This design was run with a modified .lib file in place of the original IHP SG13G2 PDK's. Gate delays, capacitances and power were changed (see the excerpt below), so these are not the results of the original IHP SG13G2. The PDK's .lef, .gds and wire RC files are unchanged.

<file path="src/rtl/seg_scan_ctrl.sv">
// Scan controller for a 4-digit common-anode 7-segment display sharing one LEDdecoder.
// Digits are scanned 3..0, each phase blank then drive; new words land only at frame boundaries.
module seg_scan_ctrl #(
    parameter int PHASE_CYCLES = 16,
    parameter int BLANK_CYCLES = 2,
    parameter int CNT_W        = 16
) (
    input  logic        clk,
    input  logic        reset,
    input  logic        enable,
    input  logic        load,
    input  logic [15:0] digits_in,
    output logic [3:0]  char,
    output logic [3:0]  an,
    output logic        frame_done,
    output logic        pending
);

    localparam logic [1:0] S_IDLE  = 2'd0;
    localparam logic [1:0] S_BLANK = 2'd1;
    localparam logic [1:0] S_DRIVE = 2'd2;

    localparam logic [CNT_W-1:0] BLANK_LAST = CNT_W'(BLANK_CYCLES - 1);
    localparam logic [CNT_W-1:0] PHASE_LAST = CNT_W'(PHASE_CYCLES - 1);

    logic [1:0]       state, nxt_state;
    logic [CNT_W-1:0] cnt, nxt_cnt;
    logic [1:0]       idx, nxt_idx;
    logic [15:0]      active, pend_word, new_active;
    logic             xfer;

    always_comb begin
        nxt_state = state;
        nxt_cnt   = cnt;
        nxt_idx   = idx;
        if (!enable) begin
            nxt_state = S_IDLE;
            nxt_cnt   = '0;
            nxt_idx   = 2'd3;
        end else begin
            case (state)
                S_IDLE: begin
                    nxt_state = S_BLANK;
                    nxt_cnt   = '0;
                    nxt_idx   = 2'd3;
                end
                S_BLANK: begin
                    nxt_cnt = cnt + CNT_W'(1);
                    if (cnt == BLANK_LAST) nxt_state = S_DRIVE;
                end
                S_DRIVE: begin
                    if (cnt == PHASE_LAST) begin
                        nxt_state = S_BLANK;
                        nxt_cnt   = '0;
                        nxt_idx   = idx - 2'd1;
                    end else begin
                        nxt_cnt = cnt + CNT_W'(1);
                    end
                end
                default: begin
                    nxt_state = S_IDLE;
                    nxt_cnt   = '0;
                    nxt_idx   = 2'd3;
                end
            endcase
        end
    end

    // Active word only changes at a frame boundary or at scan start; a load on
    // that same cycle bypasses the pending buffer.
    always_comb begin
        xfer       = frame_done || (state == S_IDLE && enable);
        new_active = active;
        if (xfer) new_active = load ? digits_in : (pending ? pend_word : active);
    end

    always_ff @(posedge clk or negedge reset) begin
        if (!reset) begin
            state      <= S_IDLE;
            cnt        <= '0;
            idx        <= 2'd3;
            active     <= '0;
            pend_word  <= '0;
            pending    <= 1'b0;
            frame_done <= 1'b0;
            an         <= 4'hF;
            char       <= 4'h0;
        end else begin
            state  <= nxt_state;
            cnt    <= nxt_cnt;
            idx    <= nxt_idx;
            active <= new_active;
            if (xfer) begin
                pending <= 1'b0;
            end else if (load) begin
                pend_word <= digits_in;
                pending   <= 1'b1;
            end
            frame_done <= (nxt_state == S_DRIVE) && (nxt_idx == 2'd0) && (nxt_cnt == PHASE_LAST);
            an         <= (nxt_state == S_DRIVE) ? ~(4'b0001 << nxt_idx) : 4'hF;
            // char moves only on BLANK entry, while every anode is off
            if (nxt_state == S_IDLE)
                char <= 4'h0;
            else if (nxt_state == S_BLANK && nxt_cnt == '0)
                char <= new_active[{nxt_idx, 2'b00} +: 4];
        end
    end

endmodule

</file>
<file path="config.mk">
export PLATFORM = ihp-sg13g2
export DESIGN_NAME = seg_scan_ctrl
export DESIGN_NICKNAME = d
export VERILOG_FILES = /design/src/rtl/seg_scan_ctrl.sv
export SDC_FILE = /design/constraint.sdc
export NUM_CORES = 1
export LEC_CHECK = 0
export BUFFER_PORTS_ARGS = -buffer_cell sg13g2_buf_2
export CORE_ASPECT_RATIO = 0.7
export CORE_UTILIZATION = 57
export DETAILED_ROUTE_END_ITERATION = 7
export GPL_TIMING_DRIVEN = 0
export HOLD_SLACK_MARGIN = 0.12
export LIB_FILES = /design/modified/sg13g2_stdcell_typ_1p20V_25C.lib
export PLACE_DENSITY = 0.89
export SLEW_MARGIN = 20
export SYNTH_ARGS = -nofsm -noshare
export SYNTH_HDL_FRONTEND = slang
export SYNTH_SLANG_ARGS = --single-unit
</file>
<file path="constraint.sdc">
create_clock -name clk -period 2.95 [get_ports clk]
set_input_delay 0.1475 -clock clk [delete_from_list [all_inputs] [get_ports clk]]
set_output_delay 0.1475 -clock clk [all_outputs]
set_load 0.005 [all_outputs]
</file>
<file path="ihp-sg13g2_excerpts/config.mk">
# Excerpt of ihp-sg13g2/config.mk
# A value set with ?= is a default, which the design's own settings replace.
export DONT_USE_CELLS += \
sg13g2_lgcp_1 \
sg13g2_sighold \
sg13g2_slgcp_1 \
sg13g2_dfrbp_2
export IO_PLACER_V ?= Metal2
export IO_PLACER_H ?= Metal3
export CORE_MARGIN ?= 17.5
export PLACE_DENSITY ?= 0.65
export MIN_ROUTING_LAYER    ?= Metal2
export MAX_ROUTING_LAYER    ?= Metal5
</file>
<file path="ihp-sg13g2_excerpts/tech.lef">
# Excerpt of ihp-sg13g2/lef/sg13g2_tech.lef
LAYER Metal2
  TYPE ROUTING ;
  DIRECTION VERTICAL ;
  PITCH 0.48 ;
  WIDTH 0.20 ;
END Metal2
LAYER Metal3
  TYPE ROUTING ;
  DIRECTION HORIZONTAL ;
  PITCH 0.42 ;
  WIDTH 0.20 ;
END Metal3
LAYER Metal4
  TYPE ROUTING ;
  DIRECTION VERTICAL ;
  PITCH 0.48 ;
  WIDTH 0.20 ;
END Metal4
LAYER Metal5
  TYPE ROUTING ;
  DIRECTION HORIZONTAL ;
  PITCH 0.42 ;
  WIDTH 0.20 ;
END Metal5
# Excerpt of ihp-sg13g2/lef/sg13g2_stdcell.lef
SITE CoreSite
  CLASS CORE ;
  SIZE 0.48 BY 3.78 ;
END CoreSite
</file>
<file path="ihp-sg13g2_excerpts/setRC.tcl">
# Excerpt of ihp-sg13g2/setRC.tcl
# Resistance in kohm and capacitance in pF, per um of wire. Final timing uses extracted values instead.
set_layer_rc -layer Metal2 -resistance 2.53519E-03 -capacitance 1.69121E-04
set_layer_rc -layer Metal3 -resistance 1.54329E-03 -capacitance 1.82832E-04
set_layer_rc -layer Metal4 -resistance 6.31424E-04 -capacitance 1.66454E-04
set_layer_rc -layer Metal5 -resistance 6.84051E-04 -capacitance 8.57431E-05
set_wire_rc -signal -resistance 2.07259E-03 -capacitance 1.73072E-04
set_wire_rc -clock -resistance 2.48603E-03 -capacitance 1.44812E-04
</file>
<file path="ihp-sg13g2_excerpts/modified/cells.lib">
/* modified .lib: these are not the original PDK's values */
/* An excerpt, not the whole library; the values are the modified ones that the flow read. It holds,
   for a selection of cell families, the type with the most instances after synthesis (run 1). It
   also covers part of the worst setup path after synthesis (run 1). Delay tables are given for some
   arcs of that path, cut to the rows and columns near its slews and loads. Where several tables fit
   an arc's edges, the slowest sets its delay; tables that set no delay on this path are left out.
   Further tables are examples, with their first few index points only. Other cells, attributes and
   tables are omitted. */
/* /design/modified/sg13g2_stdcell_typ_1p20V_25C.lib (modified) */
library (sg13g2_stdcell_typ_1p20V_25C) {
  delay_model : table_lookup;
  capacitive_load_unit (1,pf);
  leakage_power_unit : "1pW";
  time_unit : "1ns";
  voltage_unit : "1V";
  nom_voltage : 1.2;
  power_lut_template (POWER_7x7ds1) {
    variable_1 : input_transition_time;
    variable_2 : total_output_net_capacitance;
  }
  lu_table_template (TIMING_DELAY_7x7ds1) {
    variable_1 : input_net_transition;
    variable_2 : total_output_net_capacitance;
  }
  power_lut_template (passive_POWER_7x1ds1) {
    variable_1 : input_transition_time;
  }
  cell (sg13g2_a22oi_1) {
    area : 10.8486;
    cell_leakage_power : 65.2665;
    pin (Y) {
      direction : "output";
      function : "!((A1*A2)+(B1*B2))";
      timing () {
        related_pin : "A1";
        timing_sense : negative_unate;
        timing_type : combinational;
        cell_rise (TIMING_DELAY_7x7ds1) {
          index_1 ("0.0186, 0.0966, 0.174");
          index_2 ("0.001, 0.0234, 0.039");
          values ( \
            "0.0410972, 0.141018, 0.209563", \
            "0.0623413, 0.166331, 0.235159", \
            "0.0749744, 0.1874, 0.256844" \
          );
        }
      }
    }
    pin (A1) {
      direction : "input";
      capacitance : 0.00260703;
      rise_capacitance : 0.00258768;
      fall_capacitance : 0.00262639;
    }
    pin (A2) {
      direction : "input";
      capacitance : 0.00260038;
      rise_capacitance : 0.00264353;
      fall_capacitance : 0.00255724;
    }
    pin (B1) {
      direction : "input";
      capacitance : 0.00255181;
      rise_capacitance : 0.00266704;
      fall_capacitance : 0.00243659;
    }
    pin (B2) {
      direction : "input";
      capacitance : 0.00253293;
      rise_capacitance : 0.00258618;
      fall_capacitance : 0.00247968;
    }
  }
  cell (sg13g2_and2_1) {
    area : 9.072;
    cell_leakage_power : 53.6679;
    pin (X) {
      direction : "output";
      function : "(A*B)";
      timing () {
        related_pin : "A";
        timing_sense : positive_unate;
        timing_type : combinational;
        cell_rise (TIMING_DELAY_7x7ds1) {
          index_1 ("0.0186, 0.0966");
          index_2 ("0.001, 0.0234, 0.039");
          values ( \
            "0.0775681, 0.158046, 0.209178", \
            "0.11523, 0.196847, 0.24789" \
          );
        }
      }
    }
    pin (A) {
      direction : "input";
      capacitance : 0.0021866;
      rise_capacitance : 0.00218816;
      fall_capacitance : 0.00218504;
    }
    pin (B) {
      direction : "input";
      capacitance : 0.00218106;
      rise_capacitance : 0.00222697;
      fall_capacitance : 0.00213516;
    }
  }
  cell (sg13g2_buf_1) {
    area : 7.2576;
    cell_leakage_power : 70.6029;
    pin (X) {
      direction : "output";
      function : "A";
    }
    pin (A) {
      direction : "input";
      capacitance : 0.00158437;
      rise_capacitance : 0.00160491;
      fall_capacitance : 0.00156383;
    }
  }
  cell (sg13g2_buf_8) {
    area : 23.5872;
    pin (X) {
      direction : "output";
      function : "A";
      timing () {
        related_pin : "A";
        timing_sense : positive_unate;
        timing_type : combinational;
        cell_fall (TIMING_DELAY_7x7ds1) {
          index_1 ("0.0186, 0.0966");
          index_2 ("0.001, 0.1872");
          values ( \
            "0.081953, 0.167159", \
            "0.130257, 0.217036" \
          );
        }
      }
    }
    pin (A) {
      direction : "input";
      capacitance : 0.00599605;
      rise_capacitance : 0.0060962;
      fall_capacitance : 0.0058959;
    }
  }
  cell (sg13g2_dfrbpq_1) {
    area : 48.9888;
    cell_leakage_power : 377.782;
    pin (Q) {
      direction : "output";
      function : "IQ";
      timing () {
        related_pin : "CLK";
        timing_sense : non_unate;
        timing_type : rising_edge;
        cell_fall (TIMING_DELAY_7x7ds1) {
          index_1 ("0.0186, 0.0966");
          index_2 ("0.001, 0.0234, 0.039");
          values ( \
            "0.180513, 0.244668, 0.285165", \
            "0.224516, 0.288818, 0.329476" \
          );
        }
      }
    }
    pin (CLK) {
      direction : "input";
      capacitance : 0.00229883;
      rise_capacitance : 0.00246456;
      fall_capacitance : 0.00210549;
      internal_power () {
        rise_power (passive_POWER_7x1ds1) {
          index_1 ("0.0186, 0.0966");
          values ( \
            "0.0107154, 0.0103407" \
          );
        }
      }
    }
    pin (D) {
      direction : "input";
      capacitance : 0.00117828;
      rise_capacitance : 0.00116991;
      fall_capacitance : 0.00118667;
    }
    pin (RESET_B) {
      direction : "input";
      capacitance : 0.00422193;
      rise_capacitance : 0.00423017;
      fall_capacitance : 0.00421506;
    }
    ff (IQ,IQN) {
      clear : "RESET_B'";
      clocked_on : "CLK";
      next_state : "D";
    }
  }
  cell (sg13g2_inv_1) {
    area : 5.4432;
    cell_leakage_power : 34.0217;
    pin (Y) {
      direction : "output";
      function : "!(A)";
      timing () {
        related_pin : "A";
        timing_sense : negative_unate;
        timing_type : combinational;
        cell_rise (TIMING_DELAY_7x7ds1) {
          index_1 ("0.0186, 0.0966, 0.174");
          index_2 ("0.001, 0.0234, 0.039");
          values ( \
            "0.0137783, 0.0568809, 0.0858518", \
            "0.0266884, 0.0853439, 0.115469", \
            "0.0331377, 0.10789, 0.141529" \
          );
        }
      }
    }
    pin (A) {
      direction : "input";
      capacitance : 0.00275275;
      rise_capacitance : 0.00280243;
      fall_capacitance : 0.00270308;
    }
  }
  cell (sg13g2_mux2_1) {
    area : 18.144;
    cell_leakage_power : 165.047;
    pin (X) {
      direction : "output";
      function : "(!S*A0)+(S*A1)";
      timing () {
        related_pin : "S";
        timing_sense : negative_unate;
        timing_type : combinational;
        when : "(A0 * !A1)";
        cell_rise (TIMING_DELAY_7x7ds1) {
          index_1 ("0.0186, 0.0966");
          index_2 ("0.001, 0.0234");
          values ( \
            "0.112095, 0.17926", \
            "0.144397, 0.211663" \
          );
        }
      }
      internal_power () {
        related_pin : "S";
        rise_power (POWER_7x7ds1) {
          index_1 ("0.0186, 0.0966");
          index_2 ("0.001, 0.0234, 0.039");
          values ( \
            "0.0112552, 0.0117271, 0.0117612", \
            "0.0111419, 0.0115899, 0.0116624" \
          );
        }
      }
    }
    pin (A0) {
      direction : "input";
      capacitance : 0.002002;
      rise_capacitance : 0.00203257;
      fall_capacitance : 0.00197142;
    }
    pin (A1) {
      direction : "input";
      capacitance : 0.00207692;
      rise_capacitance : 0.00210737;
      fall_capacitance : 0.00204647;
    }
    pin (S) {
      direction : "input";
      capacitance : 0.00363622;
      rise_capacitance : 0.00366954;
      fall_capacitance : 0.0036029;
    }
  }
  cell (sg13g2_nand2_1) {
    area : 7.2576;
    cell_leakage_power : 39.8103;
    pin (Y) {
      direction : "output";
      function : "!(A*B)";
    }
    pin (A) {
      direction : "input";
      capacitance : 0.00274163;
      rise_capacitance : 0.00278126;
      fall_capacitance : 0.00270201;
    }
    pin (B) {
      direction : "input";
      capacitance : 0.00282921;
      rise_capacitance : 0.00294123;
      fall_capacitance : 0.00271719;
    }
  }
  cell (sg13g2_nand2_2) {
    area : 10.8864;
    pin (Y) {
      direction : "output";
      function : "!(A*B)";
      timing () {
        related_pin : "B";
        timing_sense : negative_unate;
        timing_type : combinational;
        cell_fall (TIMING_DELAY_7x7ds1) {
          index_1 ("0.174, 0.3294, 0.6408");
          index_2 ("0.001, 0.0468");
          values ( \
            "0.0770917, 0.219856", \
            "0.0953071, 0.276316", \
            "0.118972, 0.364583" \
          );
        }
      }
    }
    pin (A) {
      direction : "input";
      capacitance : 0.00531204;
      rise_capacitance : 0.00540001;
      fall_capacitance : 0.00522408;
    }
    pin (B) {
      direction : "input";
      capacitance : 0.00542747;
      rise_capacitance : 0.00565469;
      fall_capacitance : 0.00520025;
    }
  }
  cell (sg13g2_nor2_1) {
    area : 7.2576;
    cell_leakage_power : 61.3634;
    pin (Y) {
      direction : "output";
      function : "!(A+B)";
    }
    pin (A) {
      direction : "input";
      capacitance : 0.00319271;
      rise_capacitance : 0.00316279;
      fall_capacitance : 0.00322264;
    }
    pin (B) {
      direction : "input";
      capacitance : 0.00306501;
      rise_capacitance : 0.00314241;
      fall_capacitance : 0.00298761;
    }
  }
  cell (sg13g2_nor4_2) {
    area : 21.7728;
    pin (Y) {
      direction : "output";
      function : "!(A+B+C+D)";
      timing () {
        related_pin : "C";
        timing_sense : negative_unate;
        timing_type : combinational;
        cell_rise (TIMING_DELAY_7x7ds1) {
          index_1 ("0.0186, 0.0966");
          index_2 ("0.001, 0.0468");
          values ( \
            "0.0914896, 0.366506", \
            "0.115165, 0.392629" \
          );
        }
      }
    }
    pin (A) {
      direction : "input";
      capacitance : 0.00604682;
      rise_capacitance : 0.00597697;
      fall_capacitance : 0.00611667;
    }
    pin (B) {
      direction : "input";
      capacitance : 0.00600302;
      rise_capacitance : 0.0059848;
      fall_capacitance : 0.00602122;
    }
    pin (C) {
      direction : "input";
      capacitance : 0.00595566;
      rise_capacitance : 0.00598516;
      fall_capacitance : 0.00592617;
    }
    pin (D) {
      direction : "input";
      capacitance : 0.00581067;
      rise_capacitance : 0.00600461;
      fall_capacitance : 0.00561672;
    }
  }
  cell (sg13g2_o21ai_1) {
    area : 9.072;
    cell_leakage_power : 87.3816;
    pin (Y) {
      direction : "output";
      function : "!((A1+A2)*B1)";
      timing () {
        related_pin : "A1";
        timing_sense : negative_unate;
        timing_type : combinational;
        cell_rise (TIMING_DELAY_7x7ds1) {
          index_1 ("0.0186, 0.0966, 0.174");
          index_2 ("0.001, 0.0234");
          values ( \
            "0.0782046, 0.261644", \
            "0.111558, 0.299557", \
            "0.133244, 0.332005" \
          );
        }
      }
      timing () {
        related_pin : "A2";
        timing_sense : negative_unate;
        timing_type : combinational;
        cell_rise (TIMING_DELAY_7x7ds1) {
          index_1 ("0.0966, 0.174, 0.3294");
          index_2 ("0.001, 0.0234");
          values ( \
            "0.10284, 0.294831", \
            "0.126994, 0.33555", \
            "0.161841, 0.411246" \
          );
        }
      }
      internal_power () {
        related_pin : "B1";
        rise_power (POWER_7x7ds1) {
          index_1 ("0.0186, 0.0966");
          index_2 ("0.001, 0.0234, 0.039");
          values ( \
            "0.00163983, 0.00213711, 0.00212973", \
            "0.00149133, 0.00190857, 0.0019463" \
          );
        }
      }
    }
    pin (A1) {
      direction : "input";
      capacitance : 0.0030344;
      rise_capacitance : 0.00311776;
      fall_capacitance : 0.00295103;
    }
    pin (A2) {
      direction : "input";
      capacitance : 0.00300654;
      rise_capacitance : 0.00317479;
      fall_capacitance : 0.00283829;
    }
    pin (B1) {
      direction : "input";
      capacitance : 0.00288867;
      rise_capacitance : 0.00296966;
      fall_capacitance : 0.00280768;
    }
  }
  cell (sg13g2_or2_1) {
    area : 9.072;
    cell_leakage_power : 63.1923;
    pin (X) {
      direction : "output";
      function : "(A+B)";
      timing () {
        related_pin : "A";
        timing_sense : positive_unate;
        timing_type : combinational;
        cell_rise (TIMING_DELAY_7x7ds1) {
          index_1 ("0.0186, 0.0966, 0.174");
          index_2 ("0.001, 0.0234");
          values ( \
            "0.0428387, 0.0929792", \
            "0.0710831, 0.121621", \
            "0.0892977, 0.140497" \
          );
        }
      }
    }
    pin (A) {
      direction : "input";
      capacitance : 0.00167875;
      rise_capacitance : 0.00167232;
      fall_capacitance : 0.00168517;
    }
    pin (B) {
      direction : "input";
      capacitance : 0.00156204;
      rise_capacitance : 0.00159729;
      fall_capacitance : 0.00152678;
    }
  }
  cell (sg13g2_xor2_1) {
    area : 14.5152;
    cell_leakage_power : 121.979;
    pin (X) {
      direction : "output";
      function : "(A^B)";
      timing () {
        related_pin : "A";
        timing_sense : non_unate;
        timing_type : combinational;
        cell_rise (TIMING_DELAY_7x7ds1) {
          index_1 ("0.0186, 0.0966");
          index_2 ("0.001, 0.0234");
          values ( \
            "0.0405211, 0.13156", \
            "0.0602643, 0.154399" \
          );
        }
      }
    }
    pin (A) {
      direction : "input";
      capacitance : 0.00471112;
      rise_capacitance : 0.00476719;
      fall_capacitance : 0.00465504;
    }
    pin (B) {
      direction : "input";
      capacitance : 0.0042112;
      rise_capacitance : 0.00427775;
      fall_capacitance : 0.00414465;
    }
  }
}
</file>
# results with the modified .lib
# Cells and area after synthesis (run 1), for the excerpt's cell types
# synth_cells_by_type
lib_cell	count	area_um2
dfrbpq_1	62	3037.3
nor2_1	31	225.0
nand2_1	30	217.7
o21ai_1	26	235.9
inv_1	21	114.3
buf_1	19	137.9
mux2_1	16	290.3
a22oi_1	16	173.6
and2_1	15	136.1
xor2_1	11	159.7
nor4_2	2	43.5
buf_8	1	23.6
nand2_2	1	10.9
or2_1	1	9.1
types not in the excerpt (15)	90	956.2
total	342	5771.0

# Slew, load and delay along the worst setup path after synthesis (run 1)
# OpenSTA, ideal clock, no wires.
# synth_launch
kind	register to register
launch_clk_at_ns	0.0000
# synth_path_arcs
lib_cell	pins	edges	input_slew_ns	load_pF	arc_delay_ns	out_arrival_ns
dfrbpq_1	CLK to Q	rise to fall	0.0000	0.0059	0.1840	0.1840
buf_8	A to X	fall to fall	0.0334	0.0215	0.1005	0.2846
nor4_2	C to Y	fall to rise	0.0314	0.0073	0.1335	0.4181
nand4_1	D to Y	rise to fall	0.1261	0.0086	0.1941	0.6122
o21ai_1	A2 to Y	fall to rise	0.1520	0.0061	0.1667	0.7788
o21ai_1	B1 to Y	rise to fall	0.1340	0.0058	0.0977	0.8765
o21ai_1	A1 to Y	fall to rise	0.0764	0.0164	0.2315	1.1080
nand2_2	B to Y	rise to fall	0.2302	0.0072	0.1049	1.2129
mux2_1	S to X	fall to rise	0.0632	0.0012	0.1311	1.3440
# synth_capture
t_arrival_ns	1.3440
required_time_ns	2.8129
path_slack_ns	1.4689

# results with the modified .lib
==> results of run 1 <==
==> path summary, 6_finish.rpt <==
check | startpoint | to | slack [ps]
max | enable | pend_word[11] | 730
min | load | active[5] | 220
max reg2reg | state[1] | pend_word[11] | 820
min reg2reg | pend_word[7] | pend_word[7] | 340
max in group asynchronous | reset | pend_word[8] | 1850
min in group asynchronous | reset | cnt[2] | 380
==> cell usage in the layout (no fill, tap or decap), types with 5 or more instances in the layout <==
master and count:
dfrbpq_1 62, buf_1 45, nor2_1 31, buf_2 30
nand2_1 30, o21ai_1 26, inv_1 21, nand3_1 19
buf_8 17, dlygate4sd3_1 17, mux2_1 16, a22oi_1 16
nand4_1 15, and2_1 15, a21oi_1 12, xor2_1 11
nor3_1 7, nand2b_1 6, xnor2_1 5, a221oi_1 5
==> cell families (layout without fill, tap and decap cells) <==
group,after synthesis,in the layout,share of synthesized area (%)
DFF,62,62,52.6
AOI/OAI and AO/OA,62,62,10.9
and+or+nand+nor,142,142,22.1
buffers and inverters,44,134,5.34
muxes,16,16,5.03
xor gates and xnor gates,16,16,4.02
==> metrics by stage <==
step / cell area, sq um / utilization [%] / hold WS, ps / total power [mW]
3_3_place_gp: 6030 / 63.3 / 295 / 1.49
6_report: 6910 / 72.6 / 215 / 2.29
3_5_place_dp: 6210 / 65.2 / 319 / 1.51
2_1_floorplan: 5770 / - / 254 / 1.42
4_1_cts: 6910 / 72.6 / 188 / 2.29
5_1_grt: 6910 / 72.6 / 209 / 2.37
==> state kept, by name, indices dropped and copies added (netlist names) <==
name / flops
char: 4
pending: 1
frame_done: 1
cnt: 16
state: 2
idx: 2
an: 4
active: 16
pend_word: 16
==> cell type report <==
class,count,area [sq um],area share [%]
sequential,62,3040,43.9
multi-input combinational,236,2430,35.1
timing repair buffer,71,720,10.4
clock buffer,19,421,6.09
buffer,23,194,2.81
inverter,21,114,1.65
==> worst max-delay path: stages <==
cell and delay, ps:
dlygate4sd3_1 450, buf_1 130, buf_1 240, a21oi_1 200, buf_1 180, buf_1 220, nand2_1 120, buf_1 200
buf_1 330, nand2_1 140, o21ai_1 70
==> metal layers <==
layer	track usage (%)	wire length, microns
Metal5	0	126
Metal4	0.499	995
Metal3	16.1	5770
Metal2	22.4	5500
==> what timing repair did <==
action	CTS	global route
setup endpoints to repair	0	0
hold endpoints to repair	35	0
hold buffers	17	0
==> power groups by stage <==
stage / Clock [mW] / Combinational, mW / Sequential [mW]
finish: 0.758 / 0.273 / 1.26
global route: 0.810 / 0.295 / 1.26
CTS: 0.764 / 0.265 / 1.26
detailed placement: 0 / 0.244 / 1.27
global placement: 0 / 0.221 / 1.27
floorplan: 0 / 0.154 / 1.26
==> impl_metrics.ini, run 1 <==
[sta]
finClkSkew_ps = 4.25
worst_pin_slew_ps = 448
drv_fanout = 1
rsz0062_at_grt = false
fin_tns_setup_ps = 0
drv_slew = 0
setup_slack_ps = 730
max_freq_mhz = 451
fin_crit_sh_pct = 75.2
finalSetupViolCount = 0
hold_violations = 0
slew_headroom_pct = 82.1
post-route-min-period_ps = 2220

[critical_path]
r2r.worst_path.cells = 10
endpoint_kind = flip-flop
worstPathArrival_ps = 2440
start_kind = primary input
crit_fanout = 8
critPathRequiredTime_ps = 3170
path_class = in2reg

[synth]
synth_area_leaders = dfrbpq_1 (53%), mux2_1 (5.0%), o21ai_1 (4.1%)
synth.most_common_cell = dfrbpq_1
synthesis.area_sq_mm = 0.00577
synth_top_area_share_pct = 52.6
syn-num-nets = 362
synth_ff_type = dfrbpq_1
synth_area_per_cell_sq_um = 16.9
ys_seq_elements = 62
synth_area_leader_cell = dfrbpq_1
ys_types = 29
synth_warnings = 1
synth_commonest_cells = dfrbpq_1 (62), nor2_1 (31), nand2_1 (30)
synthCells = 342
ys_seq_area_share_pct = 52.6

[pwr]
peakVddDrop_v = 0.00999
p_sw_share_pct = 15.9
power_density_mw_per_mm2 = 331
internal-power_mw = 1.93
pwr-share-clk_pct = 33.1
seqPwrFrac_pct = 55.0
switchingPower_mw = 0.363
p_comb_share_pct = 11.9
power_leakage_nw = 157

[routing]
route.vias.total = 2979
dr.pass1.iters = 5
routedWlPerCell_microns = 28.7
drt_wl_total_mm = 12.4
drt-vias-per-instance = 6.90
antenna_left = 0
dr.first_iter.drc_count = 250
drc = 0

[die]
num_tap_cells = 0
die_y_microns = 119
die_area_sq_mm = 0.0185
die_w_microns = 155
core_area_sq_mm = 0.00953
start_util_pct = 60.6
num_io_pins = 30
rows = 21

[global_routing]
grtUsageTotal_pct = 9.55
grt_pass1_wl_mm = 19.6
grt_max_degree = 17
antenna_found_initial = 0
gr-total-overflow = 0
grt_pass1_vias = 2929

[flow_run]
max_cap_viol_count = 0

[clocking]
clock-sinks = 62
clock_tree.htree_level_count = 4
path_clk_slew_ps = 40
cts_tree = built
cts_root_buffer = buf_4
numCtsBuffers = 17
postCtsSetupRepairBufs = 0
ctsResizeCount = 0
clock_latency_ps = 390
cts_buffer_depth = 2

[finish]
drive_above_1_share_pct = 12.5
fillers = 382
n_antenna_cell = 0
layout.nets = 452
syn_to_final_growth_pct = 19.8
final_cells = 432

[place]
port_buffers = 28
dp_cells = 396
dp_hpwl_mm = 9.02
post-place-ws_ps = 839
gp_congestion = 0.483

[hold_path]
hp-class = in2reg
holdPathStages = 3

[status]
violations = max-fanout violations
status = finished with violations
No activity file was read; power rests on OpenSTA's default activity.
==> run 2, diff against run 1 <==
--- a/config.mk
+++ b/config.mk
@@ -7,12 +7,12 @@
 export LEC_CHECK = 0
 export BUFFER_PORTS_ARGS = -buffer_cell sg13g2_buf_2
 export CORE_ASPECT_RATIO = 0.7
-export CORE_UTILIZATION = 57
+export CORE_UTILIZATION = 53
 export DETAILED_ROUTE_END_ITERATION = 7
 export GPL_TIMING_DRIVEN = 0
 export HOLD_SLACK_MARGIN = 0.12
 export LIB_FILES = /design/modified/sg13g2_stdcell_typ_1p20V_25C.lib
-export PLACE_DENSITY = 0.89
+export PLACE_DENSITY = 0.87
 export SLEW_MARGIN = 20
 export SYNTH_ARGS = -nofsm -noshare
 export SYNTH_HDL_FRONTEND = slang
==> constraint.sdc (replaced) <==
create_clock -name clk -period 2 [get_ports clk]
set_input_delay 0.1 -clock clk [delete_from_list [all_inputs] [get_ports clk]]
set_output_delay 0.1 -clock clk [all_outputs]
set_load 0.005 [all_outputs]
# results with the modified .lib
==> run 2 against run 1 <==
  * First-iteration DRC count fell by 6.8%
  * Global-route usage fell by 0.90 points
  * Cell area rose by 1.3%
  * Combinational power rose by 48%
  * Via count fell by 0.27%
  * Routed wire length fell by 4.0%
  * Sequential power rose by 48%
  * Core utilization fell by 4.8 points
  * Register-to-register slack got worse by 730 ps
  * The run still ends with max-fanout violations unresolved
  * Critical endpoint is now char[0]
  * Final cell count rose by 1.9%
==> impl_metrics.ini, run 2 (same netlist as run 1, synthesis figures left out) <==
[critical_path]
cp_slowest_cell = nand4_1
critPathMostFrequentCell = buf_1
critPathRequiredTime_ps = 2250
crit_chain = buf_1 -> buf_1 -> nand4_1 -> nor2_1 -> and2_1 -> o21ai_1 -> buf_1 -> o21ai_1 -> nand4_1 -> mux2_1
max_stage_delay_ps = 240
path_class = reg2reg
worstSetupEndpoint = char[0]
crit_start = cnt[0]
r2r_start = cnt[0]
r2r-end = char[0]
crit_fanout = 8
endpoint_kind = flip-flop
worstPathArrival_ps = 2160
ff2ff_setup_slack_ps = 90
r2r.worst_path.cells = 10
start_kind = flip-flop

[global_routing]
antenna_found_initial = 0
gr-total-overflow = 0
grtUsageTotal_pct = 8.65
use_metal3_pct = 14.7
grt_pass1_vias = 2884
grt_pass1_wl_mm = 18.6
grt_max_degree = 17
use_metal4_pct = 0.0991
top_usage_layer = Metal2
gr-usage-metal2_pct = 20.7

[finish]
final_util_pct = 67.7
mostFrequentLayoutCells = dfrbpq_1 (62), buf_1 (44), buf_2 (37)
n_antenna_cell = 0
reg_top3 = active x16, cnt x16, pend_word x16
seq_area_sq_mm = 0.00304
multi_input_area_sq_mm = 0.00243
drive_above_1_share_pct = 13.9
syn_to_final_growth_pct = 21.3
layout_commonest_cell = dfrbpq_1
layout.nets = 460
final_cells = 440
fillers = 442

[routing]
drt-vias-per-instance = 6.75
dr.first_iter.drc_count = 233
route.vias.total = 2971
drt_wl_total_mm = 11.9
dr.pass1.iters = 4
drc = 0
routedWlPerCell_microns = 27.0
antenna_left = 0

[sta]
hold_violations = 0
max_freq_mhz = 524
holdWs_ps = 164
drv_fanout = 1
slew_headroom_pct = 87.9
drv_slew = 0
fin_tns_setup_ps = 0
finClkSkew_ps = 5.15
worst_pin_slew_ps = 303
finalSetupViolCount = 0
fin_crit_sh_pct = 95.4
post-route-min-period_ps = 1910

[clocking]
numCtsBuffers = 17
cts_root_buffer = buf_4
clock-sinks = 62
cts_buffer_depth = 2
path_clk_slew_ps = 40
clock_tree.htree_level_count = 4
cts_tree = built
clock_latency_ps = 390

[die]
core_area_sq_mm = 0.0103
start_util_pct = 55.8
die_area_sq_mm = 0.0195
num_io_pins = 30
die_y_microns = 122
num_tap_cells = 0
die_w_microns = 160
rows = 22

[pwr]
power_leakage_nw = 190
peakVddDrop_v = 0.00556
power_density_mw_per_mm2 = 482

[flow_run]
max_cap_viol_count = 0

[place]
port_buffers = 28
dp_cells = 395
gp_congestion = 0.479
dp_hpwl_mm = 8.73

[status]
status = finished with violations
violations = max-fanout violations

[hold_path]
hp-class = in2reg
==> run 2: changes by cell type in the layout (fill, tap and decap cells not counted), sizes merged <==
cell | before | now
buf | 96 | 102
dlygate4sd3 | 17 | 19
==> run 2: layer usage <==
| metal | routed length [microns] | part of all wire [%] |
|---|---|---|
| Metal4 | 741 | 6.2 |
| Metal3 | 5650 | 47 |
| Metal5 | 80 | 0.67 |
| Metal2 | 5430 | 46 |
==> run 2: worst min-delay path by stage <==
stage            startpoint        end  slack (ps)  depth (start not counted)
2_1_floorplan         reset  active[0]         210                          0
3_3_place_gp   digits_in[3]  active[3]         290                          3
3_5_place_dp         enable   state[0]         290                          3
4_1_cts                load  active[1]         130                          4
5_1_grt                load  active[1]         180                          4
6_report               load  active[1]         160                          4
==> run 2: timing repair <==
action,4_1_cts,5_1_grt
endpoints found under the hold margin,35,0
setup buffers,0,7
hold buffers,19,0
endpoints found under the setup margin,0,17
gates resized for setup,0,4
==> run 2: through the flow <==
step	setup WS, ps	total power [mW]	area, sq um
global route	-44.9	3.49	7000
detailed placement	5.53	2.23	6210
finish	92.9	3.37	7000
floorplan	519	2.09	5770
global placement	214	2.19	6030
CTS	31.4	3.37	6940
==> run 2: final cells by class <==
class                           instances  area share, %
Buffer                                 23           2.77
Clock buffer                           19           6.01
Inverter                               21           1.63
Multi-Input combinational cell        236           34.6
Sequential cell                        62           43.4
Timing Repair Buffer                   79           11.6
==> run 2: worst max-delay path, delay by kind of cell, from the launching register on <==
kind / cells / cell delay [ps]
compound gates: 2 / 190
buf+inv: 3 / 490
flops: 1 / 200
mux: 1 / 160
simple gates: 4 / 730
==> run 2: where the power goes <==
group | total (mW) | switching, mW | internal, mW
sequential | 1.86 | 0.0420 | 1.81
combinational | 0.404 | 0.199 | 0.205
clock | 1.11 | 0.286 | 0.828
total | 3.37 | 0.527 | 2.85
==> run 3, diff against run 2 <==
--- a/config.mk
+++ b/config.mk
@@ -7,12 +7,14 @@
 export LEC_CHECK = 0
 export BUFFER_PORTS_ARGS = -buffer_cell sg13g2_buf_2
 export CORE_ASPECT_RATIO = 0.7
-export CORE_UTILIZATION = 53
+export CORE_UTILIZATION = 57
+export CTS_CLUSTER_DIAMETER = 150
 export DETAILED_ROUTE_END_ITERATION = 7
 export GPL_TIMING_DRIVEN = 0
 export HOLD_SLACK_MARGIN = 0.12
 export LIB_FILES = /design/modified/sg13g2_stdcell_typ_1p20V_25C.lib
-export PLACE_DENSITY = 0.87
+export PLACE_DENSITY = 0.89
+export SKIP_LAST_GASP = 1
 export SLEW_MARGIN = 20
 export SYNTH_ARGS = -nofsm -noshare
 export SYNTH_HDL_FRONTEND = slang
==> constraint.sdc (replaced) <==
create_clock -name clk -period 2.12 [get_ports clk]
set_input_delay 0.106 -clock clk [delete_from_list [all_inputs] [get_ports clk]]
set_output_delay 0.106 -clock clk [all_outputs]
set_load 0.005 [all_outputs]
# results with the modified .lib
==> run 3 against run 2 <==
  * The flow still finishes with violations (max-fanout violations)
  * Final cell count decreased by 0.23%
  * Global-route usage up 0.90 points
  * Routed wire length up 8.2%
  * Clock-buffer cell count is the same
  * Critical path depth increased by 2
  * Sequential cell count is the same
==> impl_metrics.ini, run 3 (same netlist as run 1, synthesis figures left out) <==
[status]
status = finished with violations
violations = max-fanout violations

[global_routing]
grt_pass1_wl_mm = 19.6
gr-total-overflow = 0
grt_max_degree = 17
grtUsageTotal_pct = 9.55
antenna_found_initial = 0
grt_pass1_vias = 2929

[finish]
multi_input_area_sq_mm = 0.00243
reg_top3 = active x16, cnt x16, pend_word x16
mostFrequentLayoutCells = dfrbpq_1 (62), buf_1 (48), buf_2 (34)
layout.nets = 459
drive_above_1_share_pct = 13.2
seq_area_sq_mm = 0.00304
n_antenna_cell = 0
layout_commonest_cell = dfrbpq_1
design_area_sq_mm = 0.00697
syn_to_final_growth_pct = 20.8
fillers = 374

[die]
die_area_sq_mm = 0.0185
num_io_pins = 30
die_y_microns = 119
num_tap_cells = 0
start_util_pct = 60.6
die_w_microns = 155
core_area_sq_mm = 0.00953
rows = 21

[place]
gp_congestion = 0.483
port_buffers = 28
placed_cell_area_sq_mm = 0.00621
dp_hpwl_mm = 9.02
post-place-ws_ps = 50.8

[routing]
dr.first_iter.drc_count = 251
drc = 0
route.vias.total = 3036
drt-vias-per-instance = 6.92
dr.pass1.iters = 5
antenna_left = 0
drt_wl_total_mm = 12.9
routedWlPerCell_microns = 29.3

[critical_path]
max_stage_delay_ps = 470
worstPathArrival_ps = 2350
r2r-end = char[0]
endpoint_kind = flip-flop
r2r_start = cnt[5]
worstSetupEndpoint = char[0]
ff2ff_setup_slack_ps = 60
critPathMostFrequentCell = buf_1
start_kind = primary input
cp_slowest_cell = dlygate4sd3_1
crit_start = enable
critPathRequiredTime_ps = 2380
crit_fanout = 8
r2r.worst_path.cells = 7
path_class = in2reg
crit_chain = dlygate4sd3_1 -> buf_1 -> buf_1 -> nand2b_1 -> o21ai_1 -> buf_1 -> buf_1 -> a22oi_1 -> a21oi_1 -> o21ai_1 -> nand4_1 -> mux2_1

[sta]
drv_slew = 0
fin_crit_sh_pct = 99.0
setup_slack_ps = 21.1
worst_pin_slew_ps = 391
hold_violations = 0
post-route-min-period_ps = 2100
finalSetupViolCount = 0
finClkSkew_ps = 4.35
drv_fanout = 1
max_freq_mhz = 476
slew_headroom_pct = 84.4

[clocking]
numCtsBuffers = 17
cts_buffer_depth = 2
clock_latency_ps = 390
cts_root_buffer = buf_4
cts_tree = built
clock-sinks = 62
clock_tree.htree_level_count = 4
path_clk_slew_ps = 40

[pwr]
p_total_mw = 3.19
peakVddDrop_v = 0.0139
power_leakage_nw = 155
power_density_mw_per_mm2 = 458

[flow_run]
max_cap_viol_count = 0

[hold_path]
hp-class = in2reg
## run 3: cell count changes in the layout (fill, tap and decap cells not counted), sizes merged
| cell | previous run | this run |
|---|---|---|
| buf | 102 | 103 |
| dlygate4sd3 | 19 | 17 |
## run 3: final cells by class
type | count | area share, %
Timing Repair Buffer | 78 | 11.2
Multi-Input combinational cell | 236 | 34.8
Sequential cell | 62 | 43.6
Clock buffer | 19 | 6.04
Inverter | 21 | 1.64
Buffer | 23 | 2.79
## run 3: layer usage
metal	wire length [microns]	GRT usage, %	vias to the layer above
Metal1	-	-	1434
Metal2	5850	22.4	1408
Metal3	5950	16.1	179
Metal4	1000	0.499	15
Metal5	79	0	-
## run 3: per-stage QoR
stage	std cells	setup TNS, ps	utilization (%)	hold slack, ps
5_1_grt	439	-196	73.2	167
2_1_floorplan	342	0	-	213
3_3_place_gp	370	0	63.3	295
3_5_place_dp	396	0	65.2	303
6_report	439	0	73.2	161
4_1_cts	432	0	72.6	147
## run 3: repair_timing
action	in CTS	in global routing
setup endpoints to repair	0	18
resized for setup	0	3
hold endpoints to repair	35	0
hold buffers	17	0
setup buffers	0	7
## run 3: worst min-delay path by stage
stage                           end  cells after the start  slack [ps]         start
final                     active[5]                      3         160          load
after global routing      active[5]                      3         170          load
after CTS                 active[5]                      3         150          load
after detailed placement   state[0]                      3         300        enable
after global placement    active[3]                      2         300     active[3]
after floorplan           active[3]                      2         210  digits_in[3]
## run 3: power by group
part | internal (mW) | switching [mW]
logic | 0.189 | 0.195
clock network | 0.782 | 0.277
registers | 1.71 | 0.0406
## run 3: worst max-delay path: cells and delay by family
kind	cells	cell delay, ps
AO/OA/AOI/OAI	4	540
buffers and inverters	5	1220
multiplexers	1	170
AND/OR/NAND/NOR	2	330
